$ cat config.mk
export PLATFORM = asap7
export DESIGN_NAME = lock_scramble_ctrl_flat
export DESIGN_NICKNAME = d
export VERILOG_FILES = /design/src/rtl/lock_scramble_ctrl_if.sv /design/src/rtl/lock_scramble_ctrl.sv /design/src/flat_wrapper.sv
export SDC_FILE = /design/constraint.sdc
export NUM_CORES = 1
export LEC_CHECK = 0
export BUFFER_PORTS_ARGS = -buffer_cell BUFx2_ASAP7_75t_R
export CORE_UTILIZATION = 60
export CORNER = BC
export DETAILED_ROUTE_END_ITERATION = 7
export PLACE_DENSITY = 0.87
export SYNTH_ARGS = -nofsm -noshare
export SYNTH_HDL_FRONTEND = slang
export SYNTH_SLANG_ARGS = --single-unit
$ cat constraint.sdc
# times in ps, capacitances in fF
create_clock -name CLK -period 560 [get_ports CLK]
set_clock_uncertainty 15 [all_clocks]
set_input_delay 0 -clock CLK [delete_from_list [all_inputs] [get_ports CLK]]
set_output_delay 0 -clock CLK [all_outputs]
set_load 0.5 [all_outputs]
$ cat src/rtl/lock_scramble_ctrl_if.sv
// Session bus of the lock sequencer: user-side handshake (start/abort,
// digit entry, status) plus the scramble-write / read-back path to the
// 3x5-bit register-file shuffle unit.
// master = environment (user panel + register file), slave = controller.
interface lock_scramble_ctrl_if;
  // user side
  logic       start;
  logic       abort;
  logic [4:0] digit;
  logic       digit_valid;
  logic       ready;
  logic       busy;
  logic       unlock;
  logic       fail;
  logic       locked_out;
  // register-file side
  logic       rf_wr;
  logic [1:0] rf_out_sel;
  logic [1:0] rf_reg_sel;
  logic [4:0] rf_rd0;
  logic [4:0] rf_rd1;
  logic [4:0] rf_rd2;

  modport master (
    output start, abort, digit, digit_valid, rf_rd0, rf_rd1, rf_rd2,
    input  ready, busy, unlock, fail, locked_out, rf_wr, rf_out_sel, rf_reg_sel
  );

  modport slave (
    input  start, abort, digit, digit_valid, rf_rd0, rf_rd1, rf_rd2,
    output ready, busy, unlock, fail, locked_out, rf_wr, rf_out_sel, rf_reg_sel
  );
endinterface

$ cat src/rtl/lock_scramble_ctrl.sv
// Session sequencer for the encoded lock. Each session writes one scramble
// permutation (taken from a rotating schedule) into the register-file
// shuffle unit, collects three user digits, compares them with the
// scrambled read-back and then opens, fails, or enters a timed lockout
// after MAX_FAIL consecutive failures. All outputs are registered.
module lock_scramble_ctrl #(
  parameter int N_STEPS     = 4,
  parameter int MAX_FAIL    = 3,
  parameter int OPEN_CYC    = 8,
  parameter int LOCKOUT_CYC = 16
) (
  input  logic                            CLK,
  input  logic                            RST,
  input  logic [4*N_STEPS-1:0]            sched,
  output logic [$clog2(MAX_FAIL+1)-1:0]   fail_cnt,
  lock_scramble_ctrl_if.slave             bus
);

  localparam int CNT_W   = $clog2(MAX_FAIL + 1);
  localparam int PTR_W   = (N_STEPS > 1) ? $clog2(N_STEPS) : 1;
  localparam int TMR_MAX = (OPEN_CYC > LOCKOUT_CYC) ? OPEN_CYC : LOCKOUT_CYC;
  localparam int TMR_W   = $clog2(TMR_MAX + 1);

  // Identity permutation {outSel=01, regSel=00}, used in place of illegal entries
  localparam logic [3:0] IDENTITY_SEL = 4'b0100;

  typedef enum logic [2:0] {
    IDLE,
    ISSUE,
    SETTLE,
    ENTRY,
    CHECK,
    OPEN,
    LOCKOUT
  } state_t;

  state_t             state;
  logic [PTR_W-1:0]   ptr;
  logic [CNT_W-1:0]   fail_cnt_q;
  logic [CNT_W-1:0]   fail_inc;
  logic [TMR_W-1:0]   timer;
  logic [1:0]         idx;
  logic [4:0]         d0;
  logic [4:0]         d1;
  logic [4:0]         d2;

  logic               rf_wr_q;
  logic [1:0]         out_sel_q;
  logic [1:0]         reg_sel_q;
  logic               ready_q;
  logic               busy_q;
  logic               unlock_q;
  logic               fail_q;
  logic               locked_q;

  logic [3:0]         raw_entry;
  logic               illegal;
  logic [3:0]         legal_entry;
  logic               match;

  // Pick the schedule entry under the pointer and replace illegal permutations with identity
  always_comb begin
    raw_entry   = sched[{ptr, 2'b00} +: 4];
    illegal     = (raw_entry[3:2] == 2'b00) ? (raw_entry[1:0] == 2'b11) : raw_entry[1];
    legal_entry = illegal ? IDENTITY_SEL : raw_entry;
  end

  assign match    = (d0 == bus.rf_rd0) && (d1 == bus.rf_rd1) && (d2 == bus.rf_rd2);
  assign fail_inc = fail_cnt_q + 1'b1;

  assign bus.rf_wr      = rf_wr_q;
  assign bus.rf_out_sel = out_sel_q;
  assign bus.rf_reg_sel = reg_sel_q;
  assign bus.ready      = ready_q;
  assign bus.busy       = busy_q;
  assign bus.unlock     = unlock_q;
  assign bus.fail       = fail_q;
  assign bus.locked_out = locked_q;
  assign fail_cnt       = fail_cnt_q;

  // Session FSM: state, schedule pointer, digit capture, failure counter, timer and registered outputs
  always_ff @(posedge CLK or negedge RST) begin
    if (!RST) begin
      state      <= IDLE;
      ptr        <= '0;
      fail_cnt_q <= '0;
      timer      <= '0;
      idx        <= '0;
      d0         <= '0;
      d1         <= '0;
      d2         <= '0;
      rf_wr_q    <= 1'b0;
      out_sel_q  <= 2'b00;
      reg_sel_q  <= 2'b00;
      ready_q    <= 1'b0;
      busy_q     <= 1'b0;
      unlock_q   <= 1'b0;
      fail_q     <= 1'b0;
      locked_q   <= 1'b0;
    end else begin
      // write strobe and fail are single-cycle pulses
      rf_wr_q <= 1'b0;
      fail_q  <= 1'b0;

      case (state)
        IDLE: begin
          if (bus.start) begin
            state     <= ISSUE;
            busy_q    <= 1'b1;
            rf_wr_q   <= 1'b1;
            out_sel_q <= legal_entry[3:2];
            reg_sel_q <= legal_entry[1:0];
          end
        end

        ISSUE: begin
          state <= SETTLE;
        end

        SETTLE: begin
          state   <= ENTRY;
          idx     <= '0;
          ready_q <= 1'b1;
        end

        ENTRY: begin
          if (bus.abort) begin
            state   <= IDLE;
            idx     <= '0;
            ready_q <= 1'b0;
            busy_q  <= 1'b0;
          end else if (bus.digit_valid) begin
            case (idx)
              2'd0:    d0 <= bus.digit;
              2'd1:    d1 <= bus.digit;
              default: d2 <= bus.digit;
            endcase
            if (idx == 2'd2) begin
              state   <= CHECK;
              idx     <= '0;
              ready_q <= 1'b0;
            end else begin
              idx <= idx + 2'd1;
            end
          end
        end

        CHECK: begin
          ptr <= (ptr == PTR_W'(N_STEPS - 1)) ? '0 : ptr + 1'b1;
          if (match) begin
            state      <= OPEN;
            fail_cnt_q <= '0;
            unlock_q   <= 1'b1;
            timer      <= TMR_W'(OPEN_CYC - 1);
          end else begin
            fail_q     <= 1'b1;
            fail_cnt_q <= fail_inc;
            if (fail_inc == CNT_W'(MAX_FAIL)) begin
              state    <= LOCKOUT;
              locked_q <= 1'b1;
              timer    <= TMR_W'(LOCKOUT_CYC - 1);
            end else begin
              state  <= IDLE;
              busy_q <= 1'b0;
            end
          end
        end

        OPEN: begin
          if (timer == '0) begin
            state    <= IDLE;
            unlock_q <= 1'b0;
            busy_q   <= 1'b0;
          end else begin
            timer <= timer - 1'b1;
          end
        end

        LOCKOUT: begin
          if (timer == '0) begin
            state      <= IDLE;
            locked_q   <= 1'b0;
            busy_q     <= 1'b0;
            fail_cnt_q <= '0;
          end else begin
            timer <= timer - 1'b1;
          end
        end

        default: begin
          state    <= IDLE;
          ready_q  <= 1'b0;
          busy_q   <= 1'b0;
          unlock_q <= 1'b0;
          locked_q <= 1'b0;
        end
      endcase
    end
  end

endmodule
$ cat src/flat_wrapper.sv
// flat-port wrapper written by rule: the top's interface ports become plain ports
module lock_scramble_ctrl_flat 
#(
  parameter int N_STEPS     = 4,
  parameter int MAX_FAIL    = 3,
  parameter int OPEN_CYC    = 8,
  parameter int LOCKOUT_CYC = 16
)
  (CLK, RST, sched, fail_cnt, bus_start, bus_abort, bus_digit, bus_digit_valid, bus_rf_rd0, bus_rf_rd1, bus_rf_rd2, bus_ready, bus_busy, bus_unlock, bus_fail, bus_locked_out, bus_rf_wr, bus_rf_out_sel, bus_rf_reg_sel);
  lock_scramble_ctrl_if bus_i ();
  input  logic CLK;
  input  logic RST;
  input  logic [4*N_STEPS-1:0] sched;
  output logic [$clog2(MAX_FAIL+1)-1:0] fail_cnt;
  input wire logic [$bits(bus_i.start)-1:0] bus_start;
  input wire logic [$bits(bus_i.abort)-1:0] bus_abort;
  input wire logic [$bits(bus_i.digit)-1:0] bus_digit;
  input wire logic [$bits(bus_i.digit_valid)-1:0] bus_digit_valid;
  input wire logic [$bits(bus_i.rf_rd0)-1:0] bus_rf_rd0;
  input wire logic [$bits(bus_i.rf_rd1)-1:0] bus_rf_rd1;
  input wire logic [$bits(bus_i.rf_rd2)-1:0] bus_rf_rd2;
  output wire logic [$bits(bus_i.ready)-1:0] bus_ready;
  output wire logic [$bits(bus_i.busy)-1:0] bus_busy;
  output wire logic [$bits(bus_i.unlock)-1:0] bus_unlock;
  output wire logic [$bits(bus_i.fail)-1:0] bus_fail;
  output wire logic [$bits(bus_i.locked_out)-1:0] bus_locked_out;
  output wire logic [$bits(bus_i.rf_wr)-1:0] bus_rf_wr;
  output wire logic [$bits(bus_i.rf_out_sel)-1:0] bus_rf_out_sel;
  output wire logic [$bits(bus_i.rf_reg_sel)-1:0] bus_rf_reg_sel;
  assign bus_i.start = bus_start;
  assign bus_i.abort = bus_abort;
  assign bus_i.digit = bus_digit;
  assign bus_i.digit_valid = bus_digit_valid;
  assign bus_i.rf_rd0 = bus_rf_rd0;
  assign bus_i.rf_rd1 = bus_rf_rd1;
  assign bus_i.rf_rd2 = bus_rf_rd2;
  assign bus_ready = bus_i.ready;
  assign bus_busy = bus_i.busy;
  assign bus_unlock = bus_i.unlock;
  assign bus_fail = bus_i.fail;
  assign bus_locked_out = bus_i.locked_out;
  assign bus_rf_wr = bus_i.rf_wr;
  assign bus_rf_out_sel = bus_i.rf_out_sel;
  assign bus_rf_reg_sel = bus_i.rf_reg_sel;
  lock_scramble_ctrl #(.N_STEPS(N_STEPS), .MAX_FAIL(MAX_FAIL), .OPEN_CYC(OPEN_CYC), .LOCKOUT_CYC(LOCKOUT_CYC)) u_core (.CLK(CLK), .RST(RST), .sched(sched), .fail_cnt(fail_cnt), .bus(bus_i));
endmodule
==> results of run 1 <==
[final cells by class]
class                      instances  area, sq um  area share
clock inverter                     2        0.190     0.00420
tie                               39         1.71      0.0378
sequential                        39         14.8       0.328
inverter                          33         1.44      0.0320
timing repair buffer             103         7.51       0.167
clock buffer                       6        0.539      0.0120
tap                               54         1.57      0.0349
multi-input combinational        155         17.4       0.385
[layer usage]
metal  track usage  vias to the layer above  wire length (um)
M5          0.0376                        0                39
M1               -                     1017                 -
M6               0                        0                 0
M3           0.211                      221               368
M4          0.0228                       47                88
M7               0                        -                 0
M2           0.222                     1427               215
[cell usage in the layout, fill, tap and decap left out, drive strengths merged]
cell type	instances
OA21	16
BUF	109
XNOR2	18
OAI21	5
AO222	1
DFFASRHQN	39
TIEHI	39
OR4	6
AOI221	1
AO21	22
OR2	2
AOI211	2
OA211	10
AND3	5
INV	35
NOR3	1
AO32	2
AOI21	5
NAND2	20
OR3	7
AND4	2
OA22	1
AO22	1
AND2	9
AND5	1
AO221	3
NOR2	14
OA31	1
[through the flow]
stage               total power, uW   util  hold WS (ps)  worst slack (ps)  area [sq um]
CTS                             576  0.818         0.591               302          45.1
finish                          580  0.818         0.969               294          45.1
detailed placement              490  0.738          3.71               306          40.6
global placement                486  0.738          3.77               311          40.6
floorplan                       455      -         -31.9               347          36.3
global route                    598  0.818          1.85               288          45.1
[sequential cells by signal, summed over array words and instances (netlist names), 2 cells and up]
signal and cells:
u_core.state 3, u_core.d1 5, u_core.bus.rf_out_sel 2, u_core.fail_cnt 2, u_core.bus.rf_reg_sel 2, u_core.d2 5, u_core.ptr 2, u_core.timer 5
u_core.d0 5, u_core.idx 2
[worst min-delay path, delay by kind of cell]
kind	cells	cell delay (ps)
buffers and inverters	4	52
and+or+nand+nor	1	18
[worst max-delay path by stage]
| stage | start | endpoint | cells after the start |
|---|---|---|---|
| after detailed placement | u_core.state[2] | u_core.d1[1] | 5 |
| after global placement | u_core.state[2] | u_core.d1[1] | 5 |
| after CTS | u_core.state[2] | u_core.d1[3] | 5 |
| after floorplan | u_core.state[2] | u_core.d1[0] | 6 |
| after global routing | u_core.state[2] | u_core.d1[2] | 5 |
| final | u_core.state[2] | u_core.d1[2] | 5 |
[power by group through the flow]
stage	sequential (uW)	combinational (uW)	clock (uW)
final	234	286	60.7
after global routing	237	297	63.5
after CTS	233	282	60.7
after detailed placement	236	255	0
after global placement	234	251	0
after floorplan	212	242	0
[timing repair]
| item | in CTS | in global routing |
|---|---|---|
| setup buffers | 0 | 0 |
| hold buffers | 51 | 0 |
| resized for setup | 0 | 0 |
| endpoints found under the hold margin | 66 | 0 |
[cells by family (layout without fill, tap and decap cells)]
family / Yosys count / after routing
xor+xnor: 18 / 18
flops: 39 / 39
compound gates: 70 / 70
buf+inv: 43 / 144
other cells: 1 / 39
simple gates: 67 / 67
==> results.sh, run 1 <==
export IMPL_status="finished clean"
export IMPL_dieArea_sq_um=92.0
export IMPL_vias=2712
export IMPL_coreArea_sq_um=55.1
export IMPL_r2r_start="u_core.state[2]"
export IMPL_critPathArrivalTime_ps=279
export IMPL_path_class="register to register"
export IMPL_hold_depth=5
export IMPL_relSlewSlack=0.614
export IMPL_path_delay_family="simple AND/OR/NAND/NOR gates"
export IMPL_synth_cell_types=34
export IMPL_drt_wl_total_um=711
export IMPL_rrSetupSlack_ps=294
export IMPL_fillCellCount=244
export IMPL_power_internal_uw=359
export IMPL_cp_end_kind="register"
export IMPL_powerDensity_mw_per_mm2=12900
export IMPL_num_rows=27
export IMPL_area_growth_pct=30.3
export IMPL_tightest_slew_ps=123
export IMPL_diodes=0
export IMPL_fin_cells=431
export IMPL_maxSlewViolCount=0
export IMPL_grt_max_degree=40
export IMPL_synth_fa_ha_area_frac=0
export IMPL_ios=53
export IMPL_seqPwrFrac=0.402
export IMPL_clock_sinks=39
export IMPL_drc=0
export IMPL_finalCritPeriodShare=0.476
export IMPL_worst_path_buf_inv=1
export IMPL_port_buffers=52
export IMPL_final_nets=417
export IMPL_grt_usage=0.101
export IMPL_vdd_ir_drop_max_mv=3.46
export IMPL_r2r_cells=5
export IMPL_ys_async_sr_fraction=1.00
export IMPL_synth_top_cell_by_area="DFFASRHQNx1"
export IMPL_synth_most_common_cell="DFFASRHQNx1"
export IMPL_synth_seq_cells=39
export IMPL_p_leak_uw=0.0227
export IMPL_die_w_um=9.59
export IMPL_cp_max_fo=14
export IMPL_critPathMaxStageDelay_ps=80
export IMPL_cts_tree="built"
export IMPL_cts_root_buf="BUFx2"
export IMPL_hold_start="bus_start"
export IMPL_rsz0062_at_grt="no"
export IMPL_switching_share=0.380
export IMPL_netlist_top_cells_count="39 x DFFASRHQNx1, 33 x INVx1, 21 x AO21x1, 20 x NAND2x1, 16 x OA21x2"
export IMPL_yosysWarnings=1
export IMPL_start_kind="register"
export IMPL_rr_endpoint="u_core.d1[2]"
export IMPL_globalplace_congestion=0.539
export IMPL_hold_class="primary input to register"
export IMPL_worstPathRequired_ps=573
export IMPL_worstHoldEndpoint="u_core.bus.rf_wr"
export IMPL_avgViaCountPerCell=6.29
export IMPL_htreeDepth=2
export IMPL_setup_violations_final=0
export IMPL_netlist_instances=238
export IMPL_synth_simple_area_share=0.186
export IMPL_dp_hpwl_um=487
export IMPL_clock_latency_ps=40
export IMPL_pwr_share_comb=0.493
export IMPL_dp_cells=372
export IMPL_cp_common_cell="OR4x1"
export IMPL_slowest_stage="DFFASRHQNx1"
export IMPL_syn_area_sq_um=34.6
export IMPL_synthXorXnorAreaFrac=0.0898
export IMPL_seq_area_frac_synth=0.427
export IMPL_die_h_um=9.59
export IMPL_finalHoldViolCount=0
export IMPL_pwr_share_clk=0.105
export IMPL_synth_compound_area_frac=0.225
export IMPL_routedWlPerCell_um=1.65
export IMPL_dr_pass1_iters=4
export IMPL_synthFlopType="DFFASRHQNx1"
export IMPL_cap_violations=0
export IMPL_worstPathCellList="INVx1 > OR4x1 > OR4x1 > NAND2x1 > OA21x2"
export IMPL_synth_area_leaders="DFFASRHQNx1 43%, XNOR2x1 7.6%, AO21x1 5.3%"
export IMPL_drive_above_1_share=0.416
export IMPL_clk_pin_slew_worst_paths_ps=28
export IMPL_syn_area_per_cell_sq_um=0.145
export IMPL_synth_comb_area_leader="compound AO/OA/AOI/OAI gates"
export IMPL_fmax_ghz=3.75
export IMPL_start_util=0.628
export IMPL_grt_overflow=0
export IMPL_grt_pass1_wl_mm=1.17
export IMPL_cts_buffers=5
export IMPL_p_switching_uw=221
export IMPL_grt_pass1_vias=2659
export IMPL_postRouteAntennaNets=0
export IMPL_post_route_min_period_ps=266
export IMPL_netlist_area_leader_share=0.427
export IMPL_clock_path_buffers=2
export IMPL_drtIter0Drc=43
export IMPL_finalSetupTns_ps=0
(Power assumes the default switching activity.)
==> inputs of run 2 (changes only) <==
--- a/config.mk
+++ b/config.mk
@@ -5,11 +5,12 @@
 export SDC_FILE = /design/constraint.sdc
 export NUM_CORES = 1
 export LEC_CHECK = 0
+export ABC_AREA = 1
 export BUFFER_PORTS_ARGS = -buffer_cell BUFx2_ASAP7_75t_R
-export CORE_UTILIZATION = 60
+export CORE_UTILIZATION = 52
 export CORNER = BC
 export DETAILED_ROUTE_END_ITERATION = 7
-export PLACE_DENSITY = 0.87
+export PLACE_DENSITY = 0.79
 export SYNTH_ARGS = -nofsm -noshare
 export SYNTH_HDL_FRONTEND = slang
 export SYNTH_SLANG_ARGS = --single-unit
==> constraint.sdc (replaced) <==
# times in ps, capacitances in fF
create_clock -name CLK -period 210 [get_ports CLK]
set_clock_uncertainty 15 [all_clocks]
set_input_delay 0 -clock CLK [delete_from_list [all_inputs] [get_ports CLK]]
set_output_delay 0 -clock CLK [all_outputs]
set_load 0.5 [all_outputs]
==> run 2 against run 1 <==
The flow now finishes with violations (negative hold slack). Register-to-register slack worse by 290 ps. Critical path depth grew 2. Synthesized cell count grew 19%. Clock power rose to 2.8 times the previous value. Core utilization decreased by 8.4 points. Sequential power grew 150%. Wire length rose by 7.6%. Global-route usage is 1.3 points lower. Sequential cell count unchanged. Combinational power rose to 4.1 times the previous value. Largest power group unchanged. Highest routed layer unchanged.
==> results.sh, run 2 <==
export IMPL_status="finished, violations left"
export IMPL_violations="negative hold slack"
export IMPL_start_kind="register"
export IMPL_drc=0
export IMPL_setup_violations_final=0
export IMPL_finalCritPeriodShare=0.971
export IMPL_synth_most_common_cell="NAND2x1"
export IMPL_yosysWarnings=1
export IMPL_drt_wl_total_um=765
export IMPL_p_leak_uw=0.0298
export IMPL_start_util=0.545
export IMPL_htreeDepth=2
export IMPL_clock_sinks=39
export IMPL_grt_pass1_vias=2969
export IMPL_rr_endpoint="u_core.timer[3]"
export IMPL_utilization=0.734
export IMPL_clock_path_buffers=2
export IMPL_drtIter0Drc=49
export IMPL_syn_area_sq_um=39.4
export IMPL_final_cell_mix="121 x BUFx2, 44 x NAND2x1, 39 x DFFASRHQNx1, 39 x TIEHIx1, 31 x NOR2x1"
export IMPL_post_route_min_period_ps=204
export IMPL_fin_area_sq_um=53.1
export IMPL_dp_worst_setup_slack_ps=-2.37
export IMPL_synth_seq_cells=39
export IMPL_layout_commonest_cell="BUFx2"
export IMPL_netlist_area_leader_share=0.375
export IMPL_relSlewSlack=0.590
export IMPL_ys_async_sr_fraction=1.00
export IMPL_crit_start="u_core.timer[0]"
export IMPL_port_buffers=52
export IMPL_fin_cells=519
export IMPL_syn_area_per_cell_sq_um=0.139
export IMPL_cts_tree="built"
export IMPL_clock_latency_ps=39
export IMPL_seq_area_frac_synth=0.375
export IMPL_worst_slack_ps=6.14
export IMPL_hold_class="primary input to async pin"
export IMPL_postRouteAntennaNets=0
export IMPL_num_rows=31
export IMPL_synthFlopType="DFFASRHQNx1"
export IMPL_grt_pass1_wl_mm=1.30
export IMPL_finalSetupTns_ps=0
export IMPL_synth_area_leaders="DFFASRHQNx1 37%, NAND2x1 10%, NOR2x1 6.9%"
export IMPL_diodes=0
export IMPL_grt_overflow=0
export IMPL_rrSetupSlack_ps=6
export IMPL_r2r_start="u_core.timer[0]"
export IMPL_worstPathRequired_ps=221
export IMPL_rsz0062_at_grt="no"
export IMPL_vias=3010
export IMPL_area_growth_pct=34.6
export IMPL_final_nets=497
export IMPL_grt_max_degree=40
export IMPL_powerDensity_mw_per_mm2=36400
export IMPL_synth_cell_types=33
export IMPL_dieArea_sq_um=115
export IMPL_dpl_instance_area_sq_um=47.0
export IMPL_tightest_slew_ps=131
export IMPL_grt_usage=0.0880
export IMPL_die_w_um=10.7
export IMPL_cp_max_fo=5
export IMPL_maxSlewViolCount=0
export IMPL_routedWlPerCell_um=1.47
export IMPL_cts_root_buf="BUFx2"
export IMPL_avgViaCountPerCell=5.80
export IMPL_critPathArrivalTime_ps=215
export IMPL_netlist_instances=284
export IMPL_path_class="register to register"
export IMPL_vdd_ir_drop_max_mv=8.44
export IMPL_cp_end_kind="register"
export IMPL_whs_ps=-1.30
export IMPL_dr_pass1_iters=2
export IMPL_drive_above_1_share=0.486
export IMPL_ios=53
export IMPL_crit_end="u_core.timer[3]"
export IMPL_dp_hpwl_um=559
export IMPL_synth_top_cell_by_area="DFFASRHQNx1"
export IMPL_fmax_ghz=4.91
export IMPL_netlist_top_cells_count="46 x NAND2x1, 39 x DFFASRHQNx1, 31 x NOR2x1, 29 x INVx1, 21 x OA21x2"
export IMPL_cap_violations=0
export IMPL_dp_cells=442
export IMPL_r2r_cells=7
export IMPL_coreArea_sq_um=72.3
export IMPL_finalHoldViolCount=3
export IMPL_die_h_um=10.7
export IMPL_cts_buffers=5
export IMPL_clk_pin_slew_worst_paths_ps=27
export IMPL_globalplace_congestion=0.551
run 2: area by class of cell:
| type | count | area [sq um] |
|---|---|---|
| inverter | 37 | 1.85 |
| tie | 39 | 1.71 |
| multi-input combinational | 201 | 22.1 |
| clock buffer | 8 | 0.787 |
| tap | 62 | 1.81 |
| fill | 363 | 19.2 |
| timing repair buffer | 133 | 10.0 |
| sequential | 39 | 14.8 |
run 2: logic make-up (layout without fill, tap and decap cells):
group                     Yosys count  after routing  share of synthesized area
xor gates and xnor gates           29             29                      0.118
AOI/OAI and AO/OA                  67             67                      0.183
buffers and inverters              43            178                     0.0658
and+or+nand+nor                   105            105                      0.258
DFF                                39             39                      0.375
other                               1             39                    0.00111
run 2: repair_timing:
| item | 4_1_cts | 5_1_grt |
|---|---|---|
| endpoints found under the setup margin | 5 | 11 |
| hold buffers | 63 | 0 |
| hold endpoints to repair | 66 | 0 |
| pin swaps | 0 | 2 |
| gates resized for setup | 0 | 2 |
| setup buffers | 1 | 5 |
run 2: through the flow:
stage	total power [uW]	hold slack (ps)
floorplan	1510	-31.9
global placement	1650	2.60
detailed placement	1660	2.77
CTS	1920	1.17
global route	2010	2.34
finish	1930	-1.30
run 2: where the power goes:
part	switching (uW)	internal (uW)	total, uW	leakage (uW)
registers	130	450	580	0.00454
clock network	90.7	81.0	172	0.000565
logic	547	635	1180	0.0247
run 2: worst max-delay path, cell delays in order, from the launching register on:
cell and delay [ps]:
DFFASRHQNx1 57, NAND2x2 20, NOR2x2 13, NAND3x1 20, AND2x4 19, NOR2x2 7
AO21x2 26, OAI21x1 12
run 2: how the worst min path moves through the flow:
stage | slack, ps | cells after the start | startpoint | endpoint
floorplan | -32 | 0 | RST | u_core.bus.busy
global placement | 3 | 2 | bus_digit[0] | u_core.d2[0]
detailed placement | 3 | 2 | bus_digit[0] | u_core.d2[0]
CTS | 1 | 4 | RST | u_core.bus.rf_out_sel[1]
global route | 2 | 4 | RST | u_core.bus.rf_out_sel[1]
finish | -1 | 4 | RST | u_core.bus.rf_out_sel[1]
run 2: metal layers:
| layer | up-vias | track usage | wire length [um] |
|---|---|---|---|
| M7 | - | 0 | 0 |
| M6 | 0 | 0 | 0 |
| M5 | 0 | 0.0319 | 36 |
| M4 | 29 | 0.0234 | 69 |
| M3 | 152 | 0.181 | 375 |
| M2 | 1631 | 0.192 | 283 |
| M1 | 1198 | - | - |
==> inputs of run 3 (changes only) <==
--- a/config.mk
+++ b/config.mk
@@ -5,9 +5,8 @@
 export SDC_FILE = /design/constraint.sdc
 export NUM_CORES = 1
 export LEC_CHECK = 0
-export ABC_AREA = 1
 export BUFFER_PORTS_ARGS = -buffer_cell BUFx2_ASAP7_75t_R
-export CORE_UTILIZATION = 52
+export CORE_UTILIZATION = 51
 export CORNER = BC
 export DETAILED_ROUTE_END_ITERATION = 7
 export PLACE_DENSITY = 0.79
==> run 3 against run 2 <==
The flow finishes with violations (negative setup slack). Sequential power fell by 4.5%. Register-to-register slack got worse by 6 ps. Sequential cell count did not move. Highest routed layer unchanged. Global-route usage fell by 0.24 points. Via count fell by 8.3%.
==> results.sh, run 3 (same netlist as run 1, synthesis figures left out) <==
export IMPL_status="finished, violations left"
export IMPL_violations="negative setup slack"
export IMPL_cp_num_cells=6
export IMPL_maxSlewViolCount=0
export IMPL_dieArea_sq_um=105
export IMPL_post_route_min_period_ps=210
export IMPL_dp_hpwl_um=506
export IMPL_ios=53
export IMPL_coreArea_sq_um=66.5
export IMPL_clock_path_buffers=2
export IMPL_drt_wl_total_um=704
export IMPL_routedWlPerCell_um=1.53
export IMPL_clock_sinks=39
export IMPL_drive_above_1_share=0.460
export IMPL_slowest_stage="DFFASRHQNx1"
export IMPL_cts_buffers=5
export IMPL_die_w_um=10.2
export IMPL_area_growth_pct=39.0
export IMPL_postRouteAntennaNets=0
export IMPL_r2r_cells=6
export IMPL_num_rows=30
export IMPL_worst_slack_ps=-0.307
export IMPL_crit_end="u_core.fail_cnt[1]"
export IMPL_powerDensity_mw_per_mm2=35600
export IMPL_dr_pass1_iters=4
export IMPL_grt_overflow=0
export IMPL_critPathMaxStageDelay_ps=53
export IMPL_rr_endpoint="u_core.fail_cnt[1]"
export IMPL_dp_worst_setup_slack_ps=3.80
export IMPL_hold_class="primary input to register"
export IMPL_relSlewSlack=0.594
export IMPL_vdd_ir_drop_max_mv=8.21
export IMPL_drc=0
export IMPL_worst_path_buf_inv=1
export IMPL_diodes=0
export IMPL_wl_m2_um=242
export IMPL_p_leak_uw=0.0260
export IMPL_m3_length_um=350
export IMPL_start_util=0.520
export IMPL_cp_common_cell="OR4x1"
export IMPL_path_delay_family="simple AND/OR/NAND/NOR gates"
export IMPL_htreeDepth=2
export IMPL_layout_commonest_cell="BUFx2"
export IMPL_start_kind="register"
export IMPL_vias=2761
export IMPL_grt_usage=0.0856
export IMPL_fmax_ghz=4.75
export IMPL_dpl_instance_area_sq_um=42.6
export IMPL_clk_pin_slew_worst_paths_ps=27
export IMPL_clock_latency_ps=40
export IMPL_critPathArrivalTime_ps=233
export IMPL_crit_start="u_core.d2[1]"
export IMPL_seq_area_sq_um=14.8
export IMPL_r2r_start="u_core.d2[1]"
export IMPL_fin_area_sq_um=48.1
export IMPL_cts_tree="built"
export IMPL_cp_max_fo=10
export IMPL_final_nets=440
export IMPL_finalCritPeriodShare=1.00
export IMPL_cts_root_buf="BUFx2"
export IMPL_path_class="register to register"
export IMPL_rsz0062_at_grt="yes"
export IMPL_cp_end_kind="register"
export IMPL_finalHoldViolCount=0
export IMPL_m4_length_um=69
export IMPL_globalplace_congestion=0.535
export IMPL_fillCellCount=351
export IMPL_drtIter0Drc=53
export IMPL_rrSetupSlack_ps=-0.3
export IMPL_final_cell_mix="104 x BUFx2, 39 x DFFASRHQNx1, 39 x TIEHIx1"
export IMPL_worstPathCellList="XNOR2x1 > OR4x1 > OR4x1 > BUFx6f > OA211x2 > AO21x2"
export IMPL_setup_violations_final=1
export IMPL_port_buffers=52
export IMPL_cap_violations=0
export IMPL_avgViaCountPerCell=6.00
export IMPL_grt_pass1_wl_mm=1.14
export IMPL_grt_pass1_vias=2632
export IMPL_tightest_slew_ps=130
export IMPL_die_h_um=10.2
export IMPL_grt_max_degree=40
export IMPL_multi_input_area_sq_um=17.4
export IMPL_worstPathRequired_ps=233
## run 3: worst min-delay path, delay by kind of cell
kind | cells | cell delay [ps]
compound gates | 2 | 27
buf+inv | 4 | 44
## run 3: cell type report
class                           instances  area share
Clock buffer                            8      0.0221
Inverter                               33      0.0303
Multi-Input combinational cell        155       0.363
Sequential cell                        39       0.307
Tap cell                               60      0.0364
Tie cell                               39      0.0355
Timing Repair Buffer                  126       0.206
## run 3: metal layers
layer	global-route usage	share of wire	vias to the layer above
M7	0	0	-
M6	0	0	0
M5	0.0329	0.060	0
M4	0.0228	0.098	45
M3	0.173	0.50	162
M2	0.190	0.34	1497
M1	-	-	1057
## run 3: worst min path at each step
stage / end / depth (start not counted) / startpoint
floorplan: u_core.bus.busy / 0 / RST
global placement: u_core.d0[2] / 2 / bus_digit[2]
detailed placement: u_core.d0[4] / 2 / bus_digit[4]
CTS: u_core.bus.rf_out_sel[0] / 6 / sched[1]
global route: u_core.idx[1] / 6 / bus_digit_valid
finish: u_core.idx[1] / 6 / bus_digit_valid
## run 3: through the flow
step	util	TNS [ps]	total power (uW)	hold slack, ps	cells
6_report	0.723	-0.307	1710	1.42	460
5_1_grt	0.723	-7.69	1760	0.709	460
4_1_cts	0.709	0	1650	0.173	452
3_5_place_dp	0.641	0	1380	3.23	396
3_3_place_gp	0.641	0	1360	3.10	396
2_1_floorplan	-	0	1210	-31.9	276
## run 3: power breakdown
part	total (uW)	leakage, uW	internal [uW]	switching [uW]
Clock	223	0.000902	129	94.3
Combinational	936	0.0206	537	399
Sequential	554	0.00453	444	110
Total	1710	0.0260	1110	603
## run 3: timing repair
action	in CTS	in global routing
hold buffers	48	0
setup endpoints to repair	0	20
resized for setup	0	5
setup buffers	0	9
hold endpoints to repair	66	0
